The PDK used here is IHP SG13G2 with a modified .lib file: the timing, capacitance and power values were changed, while the .lef, .gds and wire RC files are unchanged. All results below are for the modified .lib, and differ from what the original PDK gives.

$ cat src/rtl/decode_sequencer.sv
// decode_sequencer: accepts one 16-bit instruction per valid/ready handshake,
// registers its decoded fields, then walks the op one lane per cycle. The lane
// index and the first/last markers are driven to the vector/scalar datapath.
module decode_sequencer #(
    parameter int VLEN  = 16,  // beats per vector op (must be >= 2)
    parameter int RAW   = 3,   // register address width
    parameter int OFF_W = 6,   // memory offset field width
    parameter int IMM_W = 8    // scalar immediate field width
) (
    input  logic                       clk,
    input  logic                       rst,
    input  logic                       instr_valid,
    input  logic [15:0]                instr,
    output logic                       instr_ready,
    output logic                       beat_valid,
    output logic [3:0]                 functype,
    output logic                       v_en,
    output logic                       s_en,
    output logic [RAW-1:0]             addr1,
    output logic [RAW-1:0]             addr2,
    output logic [RAW-1:0]             dstAddr,
    output logic [OFF_W-1:0]           offset,
    output logic [IMM_W-1:0]           immediate,
    output logic [$clog2(VLEN+1)-1:0]  lane,
    output logic                       first,
    output logic                       last,
    output logic                       busy
);

    localparam int LW = $clog2(VLEN+1);

    // Register fields sit just below the opcode: dst, src1, src2 from the top.
    localparam int DST_HI = 3*RAW + 2;
    localparam int A1_HI  = 2*RAW + 2;
    localparam int A2_HI  = RAW + 2;

    localparam logic [0:0] S_IDLE = 1'b0;
    localparam logic [0:0] S_EXEC = 1'b1;

    localparam logic [3:0] OP_VADD = 4'b0000;
    localparam logic [3:0] OP_VDOT = 4'b0001;
    localparam logic [3:0] OP_SMUL = 4'b0010;
    localparam logic [3:0] OP_SST  = 4'b0011;
    localparam logic [3:0] OP_VLD  = 4'b0100;
    localparam logic [3:0] OP_VST  = 4'b0101;
    localparam logic [3:0] OP_SLL  = 4'b0110;
    localparam logic [3:0] OP_SLH  = 4'b0111;

    // Beat totals are stored as the index of the final lane.
    localparam logic [LW-1:0] LAST_ONE  = '0;
    localparam logic [LW-1:0] LAST_VEC  = LW'(VLEN - 1);
    localparam logic [LW-1:0] LAST_VLD  = LW'(VLEN);

    logic [0:0]        state_q, state_d;
    logic [LW-1:0]     lane_q, lane_d;
    logic [LW-1:0]     last_lane_q, last_lane_d;
    logic [3:0]        functype_q, functype_d;
    logic              v_en_q, v_en_d;
    logic              s_en_q, s_en_d;
    logic [RAW-1:0]    addr1_q, addr1_d;
    logic [RAW-1:0]    addr2_q, addr2_d;
    logic [RAW-1:0]    dst_q, dst_d;
    logic [OFF_W-1:0]  offset_q, offset_d;
    logic [IMM_W-1:0]  imm_q, imm_d;

    logic              exec;
    logic              at_last;
    logic              accept;

    logic [3:0]        dec_functype;
    logic              dec_v_en, dec_s_en;
    logic [RAW-1:0]    dec_addr1, dec_addr2, dec_dst;
    logic [OFF_W-1:0]  dec_offset;
    logic [IMM_W-1:0]  dec_imm;
    logic [LW-1:0]     dec_last_lane;

    assign exec    = (state_q == S_EXEC);
    assign at_last = exec && (lane_q == last_lane_q);
    assign accept  = instr_valid && instr_ready;

    // Decode the offered instruction; fields an opcode does not use stay zero.
    always_comb begin
        // NOTE: every signal gets a default before the case so no latch is inferred.
        dec_functype  = instr[15:12];
        dec_v_en      = 1'b0;
        dec_s_en      = 1'b0;
        dec_addr1     = '0;
        dec_addr2     = '0;
        dec_dst       = '0;
        dec_offset    = '0;
        dec_imm       = '0;
        dec_last_lane = LAST_ONE;
        case (instr[15:12])
            OP_VADD, OP_VDOT, OP_SMUL: begin
                dec_v_en      = 1'b1;
                dec_s_en      = (instr[15:12] != OP_VADD);
                dec_addr1     = instr[A1_HI -: RAW];
                dec_addr2     = instr[A2_HI -: RAW];
                dec_dst       = instr[DST_HI -: RAW];
                dec_last_lane = LAST_VEC;
            end
            OP_SST: begin
                dec_s_en   = 1'b1;
                dec_addr1  = instr[A1_HI -: RAW];
                dec_dst    = instr[DST_HI -: RAW];
                dec_offset = instr[OFF_W-1:0];
            end
            OP_VLD, OP_VST: begin
                dec_v_en      = 1'b1;
                dec_addr1     = instr[A1_HI -: RAW];
                dec_dst       = instr[DST_HI -: RAW];
                dec_offset    = instr[OFF_W-1:0];
                // The load carries one extra beat to cover memory read latency.
                dec_last_lane = (instr[15:12] == OP_VLD) ? LAST_VLD : LAST_VEC;
            end
            OP_SLL, OP_SLH: begin
                dec_s_en  = 1'b1;
                dec_addr1 = instr[DST_HI -: RAW];
                dec_dst   = instr[DST_HI -: RAW];
                dec_imm   = instr[IMM_W-1:0];
            end
            default: begin
                // NOP and undefined opcodes: a single beat showing only functype.
            end
        endcase
    end

    // Sequencer next state: load on accept, advance the lane, drop to idle after the last beat.
    always_comb begin
        state_d     = state_q;
        lane_d      = lane_q;
        last_lane_d = last_lane_q;
        functype_d  = functype_q;
        v_en_d      = v_en_q;
        s_en_d      = s_en_q;
        addr1_d     = addr1_q;
        addr2_d     = addr2_q;
        dst_d       = dst_q;
        offset_d    = offset_q;
        imm_d       = imm_q;
        if (accept) begin
            state_d     = S_EXEC;
            lane_d      = '0;
            last_lane_d = dec_last_lane;
            functype_d  = dec_functype;
            v_en_d      = dec_v_en;
            s_en_d      = dec_s_en;
            addr1_d     = dec_addr1;
            addr2_d     = dec_addr2;
            dst_d       = dec_dst;
            offset_d    = dec_offset;
            imm_d       = dec_imm;
        end else if (at_last) begin
            state_d = S_IDLE;
            lane_d  = '0;
        end else if (exec) begin
            lane_d = lane_q + LW'(1);
        end
    end

    // State and field registers with synchronous reset.
    always_ff @(posedge clk) begin
        // NOTE: sequential state uses non-blocking assignments only.
        if (rst) begin
            // NOTE: every flop here is reset; the array is small and idle outputs must read zero.
            state_q     <= S_IDLE;
            lane_q      <= '0;
            last_lane_q <= '0;
            functype_q  <= '0;
            v_en_q      <= 1'b0;
            s_en_q      <= 1'b0;
            addr1_q     <= '0;
            addr2_q     <= '0;
            dst_q       <= '0;
            offset_q    <= '0;
            imm_q       <= '0;
        end else begin
            state_q     <= state_d;
            lane_q      <= lane_d;
            last_lane_q <= last_lane_d;
            functype_q  <= functype_d;
            v_en_q      <= v_en_d;
            s_en_q      <= s_en_d;
            addr1_q     <= addr1_d;
            addr2_q     <= addr2_d;
            dst_q       <= dst_d;
            offset_q    <= offset_d;
            imm_q       <= imm_d;
        end
    end

    // Outputs: registered fields are shown only while a beat is active.
    always_comb begin
        busy        = exec;
        beat_valid  = exec;
        instr_ready = !exec || at_last;
        functype    = exec ? functype_q : '0;
        v_en        = exec && v_en_q;
        s_en        = exec && s_en_q;
        addr1       = exec ? addr1_q : '0;
        addr2       = exec ? addr2_q : '0;
        dstAddr     = exec ? dst_q : '0;
        offset      = exec ? offset_q : '0;
        immediate   = exec ? imm_q : '0;
        lane        = exec ? lane_q : '0;
        first       = exec && (lane_q == '0);
        last        = at_last;
    end

endmodule

$ cat config.mk
export PLATFORM = ihp-sg13g2
export DESIGN_NAME = decode_sequencer
export DESIGN_NICKNAME = d
export VERILOG_FILES = /design/src/rtl/decode_sequencer.sv
export SDC_FILE = /design/constraint.sdc
export NUM_CORES = 1
export LEC_CHECK = 0
export BUFFER_PORTS_ARGS = -buffer_cell sg13g2_buf_2
export CAP_MARGIN = 10
export CORE_ASPECT_RATIO = 1.25
export CORE_MARGIN = 20
export CORE_UTILIZATION = 52
export CTS_CLUSTER_SIZE = 8
export DETAILED_ROUTE_END_ITERATION = 8
export LIB_FILES = /design/modified/sg13g2_stdcell_typ_1p20V_25C.lib
export MAX_ROUTING_LAYER = Metal4
export PLACE_DENSITY = 0.78
export SYNTH_ARGS = -nofsm -noshare
export SYNTH_HDL_FRONTEND = slang
export SYNTH_SLANG_ARGS = --single-unit
$ cat constraint.sdc
create_clock -name clk -period 3 [get_ports clk]
set_clock_uncertainty 0.2 [all_clocks]
set_input_delay 0.6 -clock clk [delete_from_list [all_inputs] [get_ports clk]]
set_output_delay 0.6 -clock clk [all_outputs]
set_load 0.02 [all_outputs]
$ cat ihp-sg13g2_excerpts/config.mk
# Some lines of ihp-sg13g2/config.mk
# The design's config.mk overrides what is set with ?=.
export DONT_USE_CELLS += \
sg13g2_lgcp_1 \
sg13g2_sighold \
sg13g2_slgcp_1 \
sg13g2_dfrbp_2
export IO_PLACER_V ?= Metal2
export IO_PLACER_H ?= Metal3
export MIN_ROUTING_LAYER    ?= Metal2
export MAX_ROUTING_LAYER    ?= Metal5
$ cat ihp-sg13g2_excerpts/tech.lef
# Some lines of ihp-sg13g2/lef/sg13g2_tech.lef
LAYER Metal2
  TYPE ROUTING ;
  DIRECTION VERTICAL ;
  PITCH 0.48 ;
  WIDTH 0.20 ;
END Metal2
LAYER Metal3
  TYPE ROUTING ;
  DIRECTION HORIZONTAL ;
  PITCH 0.42 ;
  WIDTH 0.20 ;
END Metal3
LAYER Metal4
  TYPE ROUTING ;
  DIRECTION VERTICAL ;
  PITCH 0.48 ;
  WIDTH 0.20 ;
END Metal4
LAYER Metal5
  TYPE ROUTING ;
  DIRECTION HORIZONTAL ;
  PITCH 0.42 ;
  WIDTH 0.20 ;
END Metal5
# Some lines of ihp-sg13g2/lef/sg13g2_stdcell.lef
SITE CoreSite
  CLASS CORE ;
  SIZE 0.48 BY 3.78 ;
END CoreSite
$ cat ihp-sg13g2_excerpts/setRC.tcl
# Some lines of ihp-sg13g2/setRC.tcl
# Resistance in kohm and capacitance in pF, per um of wire. Final timing uses extracted values instead.
set_layer_rc -layer Metal2 -resistance 2.53519E-03 -capacitance 1.69121E-04
set_layer_rc -layer Metal3 -resistance 1.54329E-03 -capacitance 1.82832E-04
set_layer_rc -layer Metal4 -resistance 6.31424E-04 -capacitance 1.66454E-04
set_layer_rc -layer Metal5 -resistance 6.84051E-04 -capacitance 8.57431E-05
set_wire_rc -signal -resistance 2.07259E-03 -capacitance 1.73072E-04
set_wire_rc -clock -resistance 2.48603E-03 -capacitance 1.44812E-04
$ cat ihp-sg13g2_excerpts/modified/cells.lib
/* Modified .lib (not the original IHP SG13G2 values) */
/* Excerpt of the modified library that the flow read. It holds, for a selection of cell families,
   the type with the most total area after synthesis. It also covers part of the worst setup path
   after synthesis. Some of that path's arcs have their delay table, with only the index points near
   the path's slews and loads. Where several tables fit an arc's edges, the slowest sets its delay;
   tables that set no delay on this path are left out. Further tables are examples, with their first
   few index points only. Other cells, attributes and tables are omitted. */
/* /design/modified/sg13g2_stdcell_typ_1p20V_25C.lib (modified) */
library (sg13g2_stdcell_typ_1p20V_25C) {
  delay_model : table_lookup;
  capacitive_load_unit (1,pf);
  leakage_power_unit : "1pW";
  time_unit : "1ns";
  voltage_unit : "1V";
  input_threshold_pct_fall : 50;
  input_threshold_pct_rise : 50;
  nom_voltage : 1.2;
  output_threshold_pct_fall : 50;
  output_threshold_pct_rise : 50;
  slew_lower_threshold_pct_fall : 20;
  slew_lower_threshold_pct_rise : 20;
  slew_upper_threshold_pct_fall : 80;
  slew_upper_threshold_pct_rise : 80;
  power_lut_template (POWER_7x7ds1) {
    variable_1 : input_transition_time;
    variable_2 : total_output_net_capacitance;
  }
  lu_table_template (TIMING_DELAY_7x7ds1) {
    variable_1 : input_net_transition;
    variable_2 : total_output_net_capacitance;
  }
  power_lut_template (passive_POWER_7x1ds1) {
    variable_1 : input_transition_time;
  }
  cell (sg13g2_a21oi_1) {
    area : 9.072;
    cell_leakage_power : 159.123;
    pin (Y) {
      direction : "output";
      function : "!((A1*A2)+B1)";
    }
    pin (A1) {
      direction : "input";
      capacitance : 0.00217002;
    }
    pin (A2) {
      direction : "input";
      capacitance : 0.00219563;
    }
    pin (B1) {
      direction : "input";
      capacitance : 0.00207237;
    }
  }
  cell (sg13g2_a22oi_1) {
    area : 10.8486;
    pin (Y) {
      direction : "output";
      function : "!((A1*A2)+(B1*B2))";
      timing () {
        related_pin : "A1";
        timing_sense : negative_unate;
        timing_type : combinational;
        when : "(A2 * B1)";
        cell_fall (TIMING_DELAY_7x7ds1) {
          index_1 ("0.0186, 0.0966");
          index_2 ("0.001, 0.0234, 0.039");
          values ( \
            "0.039595, 0.124306, 0.181427", \
            "0.0677167, 0.161721, 0.219212" \
          );
        }
      }
    }
    pin (A1) {
      direction : "input";
      capacitance : 0.0022346;
    }
    pin (A2) {
      direction : "input";
      capacitance : 0.0022289;
    }
    pin (B1) {
      direction : "input";
      capacitance : 0.00218727;
    }
    pin (B2) {
      direction : "input";
      capacitance : 0.00217108;
    }
  }
  cell (sg13g2_and2_1) {
    area : 9.072;
    cell_leakage_power : 167.884;
    pin (X) {
      direction : "output";
      function : "(A*B)";
      internal_power () {
        related_pin : "B";
        rise_power (POWER_7x7ds1) {
          index_1 ("0.0186, 0.0966");
          index_2 ("0.001, 0.0234, 0.039");
          values ( \
            "0.00564186, 0.00593244, 0.00593414", \
            "0.00546386, 0.00572398, 0.00579354" \
          );
        }
      }
    }
    pin (A) {
      direction : "input";
      capacitance : 0.00185607;
    }
    pin (B) {
      direction : "input";
      capacitance : 0.00185137;
    }
  }
  cell (sg13g2_and3_1) {
    area : 12.7008;
    pin (X) {
      direction : "output";
      function : "(A*B*C)";
      timing () {
        related_pin : "C";
        timing_sense : positive_unate;
        timing_type : combinational;
        cell_rise (TIMING_DELAY_7x7ds1) {
          index_1 ("0.0186, 0.0966");
          index_2 ("0.001, 0.0234");
          values ( \
            "0.0926694, 0.160492", \
            "0.1188, 0.18721" \
          );
        }
      }
    }
    pin (A) {
      direction : "input";
      capacitance : 0.00185108;
    }
    pin (B) {
      direction : "input";
      capacitance : 0.00183552;
    }
    pin (C) {
      direction : "input";
      capacitance : 0.00184141;
    }
  }
  cell (sg13g2_buf_1) {
    area : 7.2576;
    cell_leakage_power : 90.4599;
    pin (X) {
      direction : "output";
      function : "A";
      timing () {
        related_pin : "A";
        timing_sense : positive_unate;
        timing_type : combinational;
        cell_rise (TIMING_DELAY_7x7ds1) {
          index_1 ("0.0186, 0.0966");
          index_2 ("0.001, 0.0234, 0.039");
          values ( \
            "0.0387667, 0.0899457, 0.123935", \
            "0.06472, 0.116398, 0.150443" \
          );
        }
      }
    }
    pin (A) {
      direction : "input";
      capacitance : 0.00203705;
    }
  }
  cell (sg13g2_dfrbpq_1) {
    area : 48.9888;
    cell_leakage_power : 433.939;
    pin (Q) {
      direction : "output";
      function : "IQ";
      timing () {
        related_pin : "CLK";
        timing_sense : non_unate;
        timing_type : rising_edge;
        cell_rise (TIMING_DELAY_7x7ds1) {
          index_1 ("0.0186, 0.0966");
          index_2 ("0.001, 0.0234");
          values ( \
            "0.106292, 0.150658", \
            "0.13184, 0.176597" \
          );
        }
      }
    }
    pin (CLK) {
      direction : "input";
      capacitance : 0.00207726;
      internal_power () {
        rise_power (passive_POWER_7x1ds1) {
          index_1 ("0.0186, 0.0966, 0.174");
          values ( \
            "0.00961072, 0.00927463, 0.0092976" \
          );
        }
      }
    }
    pin (D) {
      direction : "input";
      capacitance : 0.00106471;
    }
    pin (RESET_B) {
      direction : "input";
      capacitance : 0.00381499;
    }
    ff (IQ,IQN) {
      clear : "RESET_B'";
      clocked_on : "CLK";
      next_state : "D";
    }
  }
  cell (sg13g2_inv_1) {
    area : 5.4432;
    cell_leakage_power : 58.593;
    pin (Y) {
      direction : "output";
      function : "!(A)";
      timing () {
        related_pin : "A";
        timing_sense : negative_unate;
        timing_type : combinational;
        cell_rise (TIMING_DELAY_7x7ds1) {
          index_1 ("0.0186, 0.0966, 0.174");
          index_2 ("0.001, 0.0234, 0.039");
          values ( \
            "0.0143953, 0.0594278, 0.0896959", \
            "0.0278834, 0.0891653, 0.120639", \
            "0.0346215, 0.112721, 0.147866" \
          );
        }
      }
    }
    pin (A) {
      direction : "input";
      capacitance : 0.00286745;
    }
  }
  cell (sg13g2_mux2_1) {
    area : 18.144;
    cell_leakage_power : 285.753;
    pin (X) {
      direction : "output";
      function : "(!S*A0)+(S*A1)";
      timing () {
        related_pin : "A0";
        timing_sense : positive_unate;
        timing_type : combinational;
        cell_rise (TIMING_DELAY_7x7ds1) {
          index_1 ("0.0186, 0.0966");
          index_2 ("0.001, 0.0234");
          values ( \
            "0.101091, 0.191455", \
            "0.146533, 0.237323" \
          );
        }
      }
      internal_power () {
        related_pin : "S";
        rise_power (POWER_7x7ds1) {
          index_1 ("0.0186, 0.0966");
          index_2 ("0.001, 0.0234, 0.039");
          values ( \
            "0.00707988, 0.00737675, 0.0073982", \
            "0.00700864, 0.00729045, 0.007336" \
          );
        }
      }
    }
    pin (A0) {
      direction : "input";
      capacitance : 0.00205761;
    }
    pin (A1) {
      direction : "input";
      capacitance : 0.00213461;
    }
    pin (S) {
      direction : "input";
      capacitance : 0.00373723;
    }
  }
  cell (sg13g2_nand2_1) {
    area : 7.2576;
    cell_leakage_power : 120.243;
    pin (Y) {
      direction : "output";
      function : "!(A*B)";
      timing () {
        related_pin : "A";
        timing_sense : negative_unate;
        timing_type : combinational;
        cell_rise (TIMING_DELAY_7x7ds1) {
          index_1 ("0.0186, 0.0966, 0.174");
          index_2 ("0.001, 0.0234");
          values ( \
            "0.0168113, 0.0642766", \
            "0.0323421, 0.0958396", \
            "0.0400927, 0.120848" \
          );
        }
      }
    }
    pin (A) {
      direction : "input";
      capacitance : 0.0026262;
    }
    pin (B) {
      direction : "input";
      capacitance : 0.00271009;
    }
  }
  cell (sg13g2_nor2b_1) {
    area : 9.072;
    cell_leakage_power : 123.745;
    pin (Y) {
      direction : "output";
      function : "!(A+!B_N)";
    }
    pin (A) {
      direction : "input";
      capacitance : 0.00239725;
    }
    pin (B_N) {
      direction : "input";
      capacitance : 0.00185806;
    }
  }
  cell (sg13g2_nor3_1) {
    area : 9.072;
    pin (Y) {
      direction : "output";
      function : "!(A+B+C)";
      timing () {
        related_pin : "B";
        timing_sense : negative_unate;
        timing_type : combinational;
        cell_rise (TIMING_DELAY_7x7ds1) {
          index_1 ("0.0186, 0.0966, 0.174");
          index_2 ("0.001, 0.0234, 0.039");
          values ( \
            "0.0534966, 0.202624, 0.305197", \
            "0.0723622, 0.22417, 0.32702", \
            "0.0843172, 0.24385, 0.346759" \
          );
        }
      }
    }
    pin (A) {
      direction : "input";
      capacitance : 0.002469;
    }
    pin (B) {
      direction : "input";
      capacitance : 0.00247825;
    }
    pin (C) {
      direction : "input";
      capacitance : 0.00237698;
    }
  }
  cell (sg13g2_o21ai_1) {
    area : 9.072;
    cell_leakage_power : 188.694;
    pin (Y) {
      direction : "output";
      function : "!((A1+A2)*B1)";
      timing () {
        related_pin : "A1";
        timing_sense : negative_unate;
        timing_type : combinational;
        cell_rise (TIMING_DELAY_7x7ds1) {
          index_1 ("0.0186, 0.0966, 0.174");
          index_2 ("0.001, 0.0234");
          values ( \
            "0.0608258, 0.203501", \
            "0.086767, 0.232989", \
            "0.103634, 0.258226" \
          );
        }
      }
    }
    pin (A1) {
      direction : "input";
      capacitance : 0.00300068;
    }
    pin (A2) {
      direction : "input";
      capacitance : 0.00297313;
    }
    pin (B1) {
      direction : "input";
      capacitance : 0.00285657;
    }
  }
  cell (sg13g2_or2_1) {
    area : 9.072;
    cell_leakage_power : 119.491;
    pin (X) {
      direction : "output";
      function : "(A+B)";
      timing () {
        related_pin : "A";
        timing_sense : positive_unate;
        timing_type : combinational;
        cell_rise (TIMING_DELAY_7x7ds1) {
          index_1 ("0.0186, 0.0966, 0.174");
          index_2 ("0.001, 0.0234");
          values ( \
            "0.043966, 0.095426", \
            "0.0729537, 0.124822", \
            "0.0916477, 0.144194" \
          );
        }
      }
    }
    pin (A) {
      direction : "input";
      capacitance : 0.00241938;
    }
    pin (B) {
      direction : "input";
      capacitance : 0.00225118;
    }
  }
  cell (sg13g2_tiehi) {
    area : 7.2576;
    cell_leakage_power : 92.3251;
    pin (L_HI) {
      direction : "output";
      function : "1";
    }
  }
  cell (sg13g2_xor2_1) {
    area : 14.5152;
    cell_leakage_power : 231.021;
    pin (X) {
      direction : "output";
      function : "(A^B)";
      timing () {
        related_pin : "A";
        timing_sense : non_unate;
        timing_type : combinational;
        cell_rise (TIMING_DELAY_7x7ds1) {
          index_1 ("0.0186, 0.0966, 0.174");
          index_2 ("0.001, 0.0234, 0.039");
          values ( \
            "0.0775186, 0.25168, 0.370964", \
            "0.115288, 0.295372, 0.415044", \
            "0.138402, 0.332152, 0.452825" \
          );
        }
      }
    }
    pin (A) {
      direction : "input";
      capacitance : 0.00390678;
    }
    pin (B) {
      direction : "input";
      capacitance : 0.00349221;
    }
  }
}
Results with the modified .lib:
* Use of the excerpt's cells after synthesis
** Cells by type
- dfrbpq_1 :: number 37, area 1812.6 um^2
- mux2_1 :: number 30, area 544.3 um^2
- and2_1 :: number 46, area 417.3 um^2
- nor2b_1 :: number 35, area 317.5 um^2
- nand2_1 :: number 14, area 101.6 um^2
- buf_1 :: number 13, area 94.3 um^2
- xor2_1 :: number 5, area 72.6 um^2
- a21oi_1 :: number 7, area 63.5 um^2
- o21ai_1 :: number 6, area 54.4 um^2
- nor3_1 :: number 5, area 45.4 um^2
- inv_1 :: number 5, area 27.2 um^2
- and3_1 :: number 1, area 12.7 um^2
- a22oi_1 :: number 1, area 10.8 um^2
- or2_1 :: number 1, area 9.1 um^2
- tiehi :: number 1, area 7.3 um^2
- types not in the excerpt (8) :: number 34, area 348.4 um^2
- total :: number 241, area 3939.0 um^2

* Worst setup path after synthesis, arc by arc
OpenSTA, ideal clock, no wires.
** Start of the path
- Kind :: register to output
- Clock arrival at the launching flip-flop :: 0.0000 ns
** Arcs
- dfrbpq_1 :: pins CLK -> Q, edges rise -> rise, input transition 0.0000 ns, fanout 8, load 0.0228 pF, arc delay 0.1433 ns, arrival at the output 0.1433 ns
- and3_1 :: pins C -> X, edges rise -> rise, input transition 0.0686 ns, fanout 2, load 0.0050 pF, arc delay 0.1217 ns, arrival at the output 0.2650 ns
- a22oi_1 :: pins A1 -> Y, edges rise -> fall, input transition 0.0363 ns, fanout 4, load 0.0112 pF, arc delay 0.0857 ns, arrival at the output 0.3506 ns
- nor3_1 :: pins B -> Y, edges fall -> rise, input transition 0.0817 ns, fanout 4, load 0.0273 pF, arc delay 0.2458 ns, arrival at the output 0.5964 ns
** End of the path
- Data arrival time :: 0.5964 ns
- Required time :: 2.2000 ns
- Slack :: 1.6036 ns

Results with the modified .lib:
==> qor.csv <==
stage,metric,value,unit
sta,setup-violations-final,0,
clock_network,cts_setup_buffers,0,
drt,antenna_left,0,
synth,ys_types,23,
critical_path,crit_arrival,910,ps
critical_path,crit_chain,and3_1 -> a22oi_1 -> nor3_1 -> buf_2,
finish,stdcell_count,347,
synth,yosys_warnings,1,
critical_path,cp-start-kind,flop,
floorplanning,fp.dieW,118,um
sta,max_freq,0.585,GHz
global_routing,grt_overflow_total,0,
synth,netlist_area,3940,um2
critical_path,crit_path_end_kind,output port,
drt,via_per_inst,4.99,
synth,synth_xor_area_share,1.84,%
sta,layout_min_cycle_time,1710,ps
critical_path,crit_buf_inv,1,
critical_path,r2r_setup_slack,1500,ps
synth,yosysTopAreaCellShare,46.0,%
sta,maxSlewViolCount,0,
place,pre_cts_slack,1280,ps
sta,finalHoldViolCount,0,
finish,antenna_cells,0,
floorplanning,core,7300,um2
clock_network,cts_root_buf,buf_4,
global_routing,track_usage,8.85,%
drt,first_pass_iters,4,
drt,vias,1733,
clock_network,cts_tree,done,
clock_network,hold_buffers,0,
synth,synth_comb_area_leader,simple AND/OR/NAND/NOR gates,
synth,ys_ff_latch,37,
sta,drv_fanout,0,
global_routing,grt_start_max_net_pins,9,
finish,area_growth,22.4,%
place,numPortBuffers,57,
clock_network,cts.clk_slew.worst_paths,30,ps
sta,worst_slack,1290,ps
sta,timing.final.crit_share,57.0,%
sta,maxSlewHeadroom,89.6,%
drt,post_drt_wl_per_cell,21.0,um
clock_network,insertion_delay,160,ps
critical_path,path_class,reg2out,
synth,synth_top_area_cell,dfrbpq_1,
drt,drtIter0Drc,72,
finish,mostFrequentLayoutCell,buf_2,
global_routing,antenna_found_initial,0,
clock_network,cts_max_level,3,
place,place.gp.congestion,0.614,
synth,muxShareOfSynthArea,14.3,%
synth,synth.avg_cell_area,16.3,um2
power,power_density,178,nW/um2
drt,totalWireLength,7300,um
min_path,hp-class,reg2reg,
finish,layout-drive-gt1-share,19.6,%
synth,synth-compound-area-share,3.27,%
synth,seq_area_frac_synth,46.0,%
critical_path,cpLargestDelayFamily,simple AND/OR/NAND/NOR gates,
clock_network,cts_buffer_depth,2,
critical_path,cp_max_fo,8,
place,placed_cells,335,
global_routing,grt_pass1_vias,1867,
floorplanning,ioPinCount,58,
critical_path,slowest_delay,200,ps
synth,synthCells,241,
clock_network,numCtsBuffers,9,
critical_path,cpMaxStageDelayCell,nor3_1,
finish,nNetsFinal,365,
job,maxCapViolations,0,
floorplanning,die_h,137,um
floorplanning,tap_cells,0,
sta,worst_pin_slew,260,ps
drt,drc_errors,0,
floorplanning,start_util,53.9,%
clock_network,cts.sinks,37,
place,hpwlAfterDp,5890,um
clock_network,cts_resized,0,
sta,tns,0,ps
power,vdd.ir_drop.worst,1.33,mV
global_routing,grt_pass1_wl,11400,um
critical_path,required,2200,ps
synth,synth-simple-area-share,29.1,%
power,p_leak,246,nW
power,finalPower,0.000860,W
finish,final_cell_mix,"buf_2, and2_1, dfrbpq_1, tiehi, nor2b_1",
floorplanning,die_area,16200,um2
status,status,completed,
floorplanning,num_rows,25,
synth,ys_top_cells_by_area,"dfrbpq_1, mux2_1, and2_1",
sta,rsz0062_at_grt,no,
layout make-up:
type / count / area, um2
Multi-Input combinational cell: 181 / 1910
Timing Repair Buffer: 75 / 648
Tie cell: 37 / 269
Sequential cell: 37 / 1810
Fill cell: 390 / 2480
Inverter: 5 / 27.2
Clock buffer: 12 / 152
worst min-delay path: cells and delay by family (launching register included):
family | cells | cell delay, ps
AO/OA/AOI/OAI | 1 | 40
flip-flops | 1 | 140
AND/OR/NAND/NOR | 1 | 40
power by group:
part	total (W)	switching, W	internal, W
Sequential	0.000606	0.00000507	0.000601
Clock	0.000168	0.0000948	0.0000726
Combinational	0.0000863	0.0000493	0.0000370
Total	0.000860	0.000149	0.000710
sequential cells by signal, indices dropped and copies added (netlist names), 2 cells and up:
signal,count
addr1_q,3
offset_q,6
functype_q,4
imm_q,8
last_lane_q,2
dst_q,3
addr2_q,3
lane_q,5
per-layer routing:
metal	up-vias	wire, um	GRT usage (%)
Metal5	-	0	-
Metal1	973	-	-
Metal4	0	142	0
Metal3	22	3090	9.38
Metal2	738	4070	17.0
cells in the mapped netlist, drive strengths merged:
master	instances
nand2	14
inv	5
mux2	31
nor4	2
tiehi	1
nand3	6
xor2	5
dfrbpq	37
nor2	19
a22oi	1
nor3	5
a21oi	7
o21ai	6
nor2b	35
and2	46
nand2b	2
buf	17
or2	1
and3	1
cell families (layout without fill, tap and decap cells):
kind of cell / count (synthesis) / after routing
buffers and inverters: 22 / 92
DFF: 37 / 37
and+or+nand+nor: 131 / 131
xor gates and xnor gates: 5 / 5
muxes: 31 / 31
AOI/OAI and AO/OA: 14 / 14
other: 1 / 37
through the flow:
step / util [%] / instance area [um2] / hold slack (ps)
finish: 66.0 / 4820 / 47.4
global route: 66.0 / 4820 / 72.1
CTS: 66.0 / 4820 / 52.3
detailed placement: 63.9 / 4670 / 45.6
global placement: 63.9 / 4670 / 39.9
floorplan: - / 4200 / 13.7
path summary, 6_finish.rpt:
kind / to / cells after the start / startpoint
worst max-delay path: last / 4 / lane_q[0]
worst min-delay path: lane_q[1] / 2 / lane_q[1]
worst max register to register: imm_q[4] / 6 / lane_q[0]
worst min register to register: lane_q[1] / 2 / lane_q[1]
No activity file was read; power rests on OpenSTA's default activity.
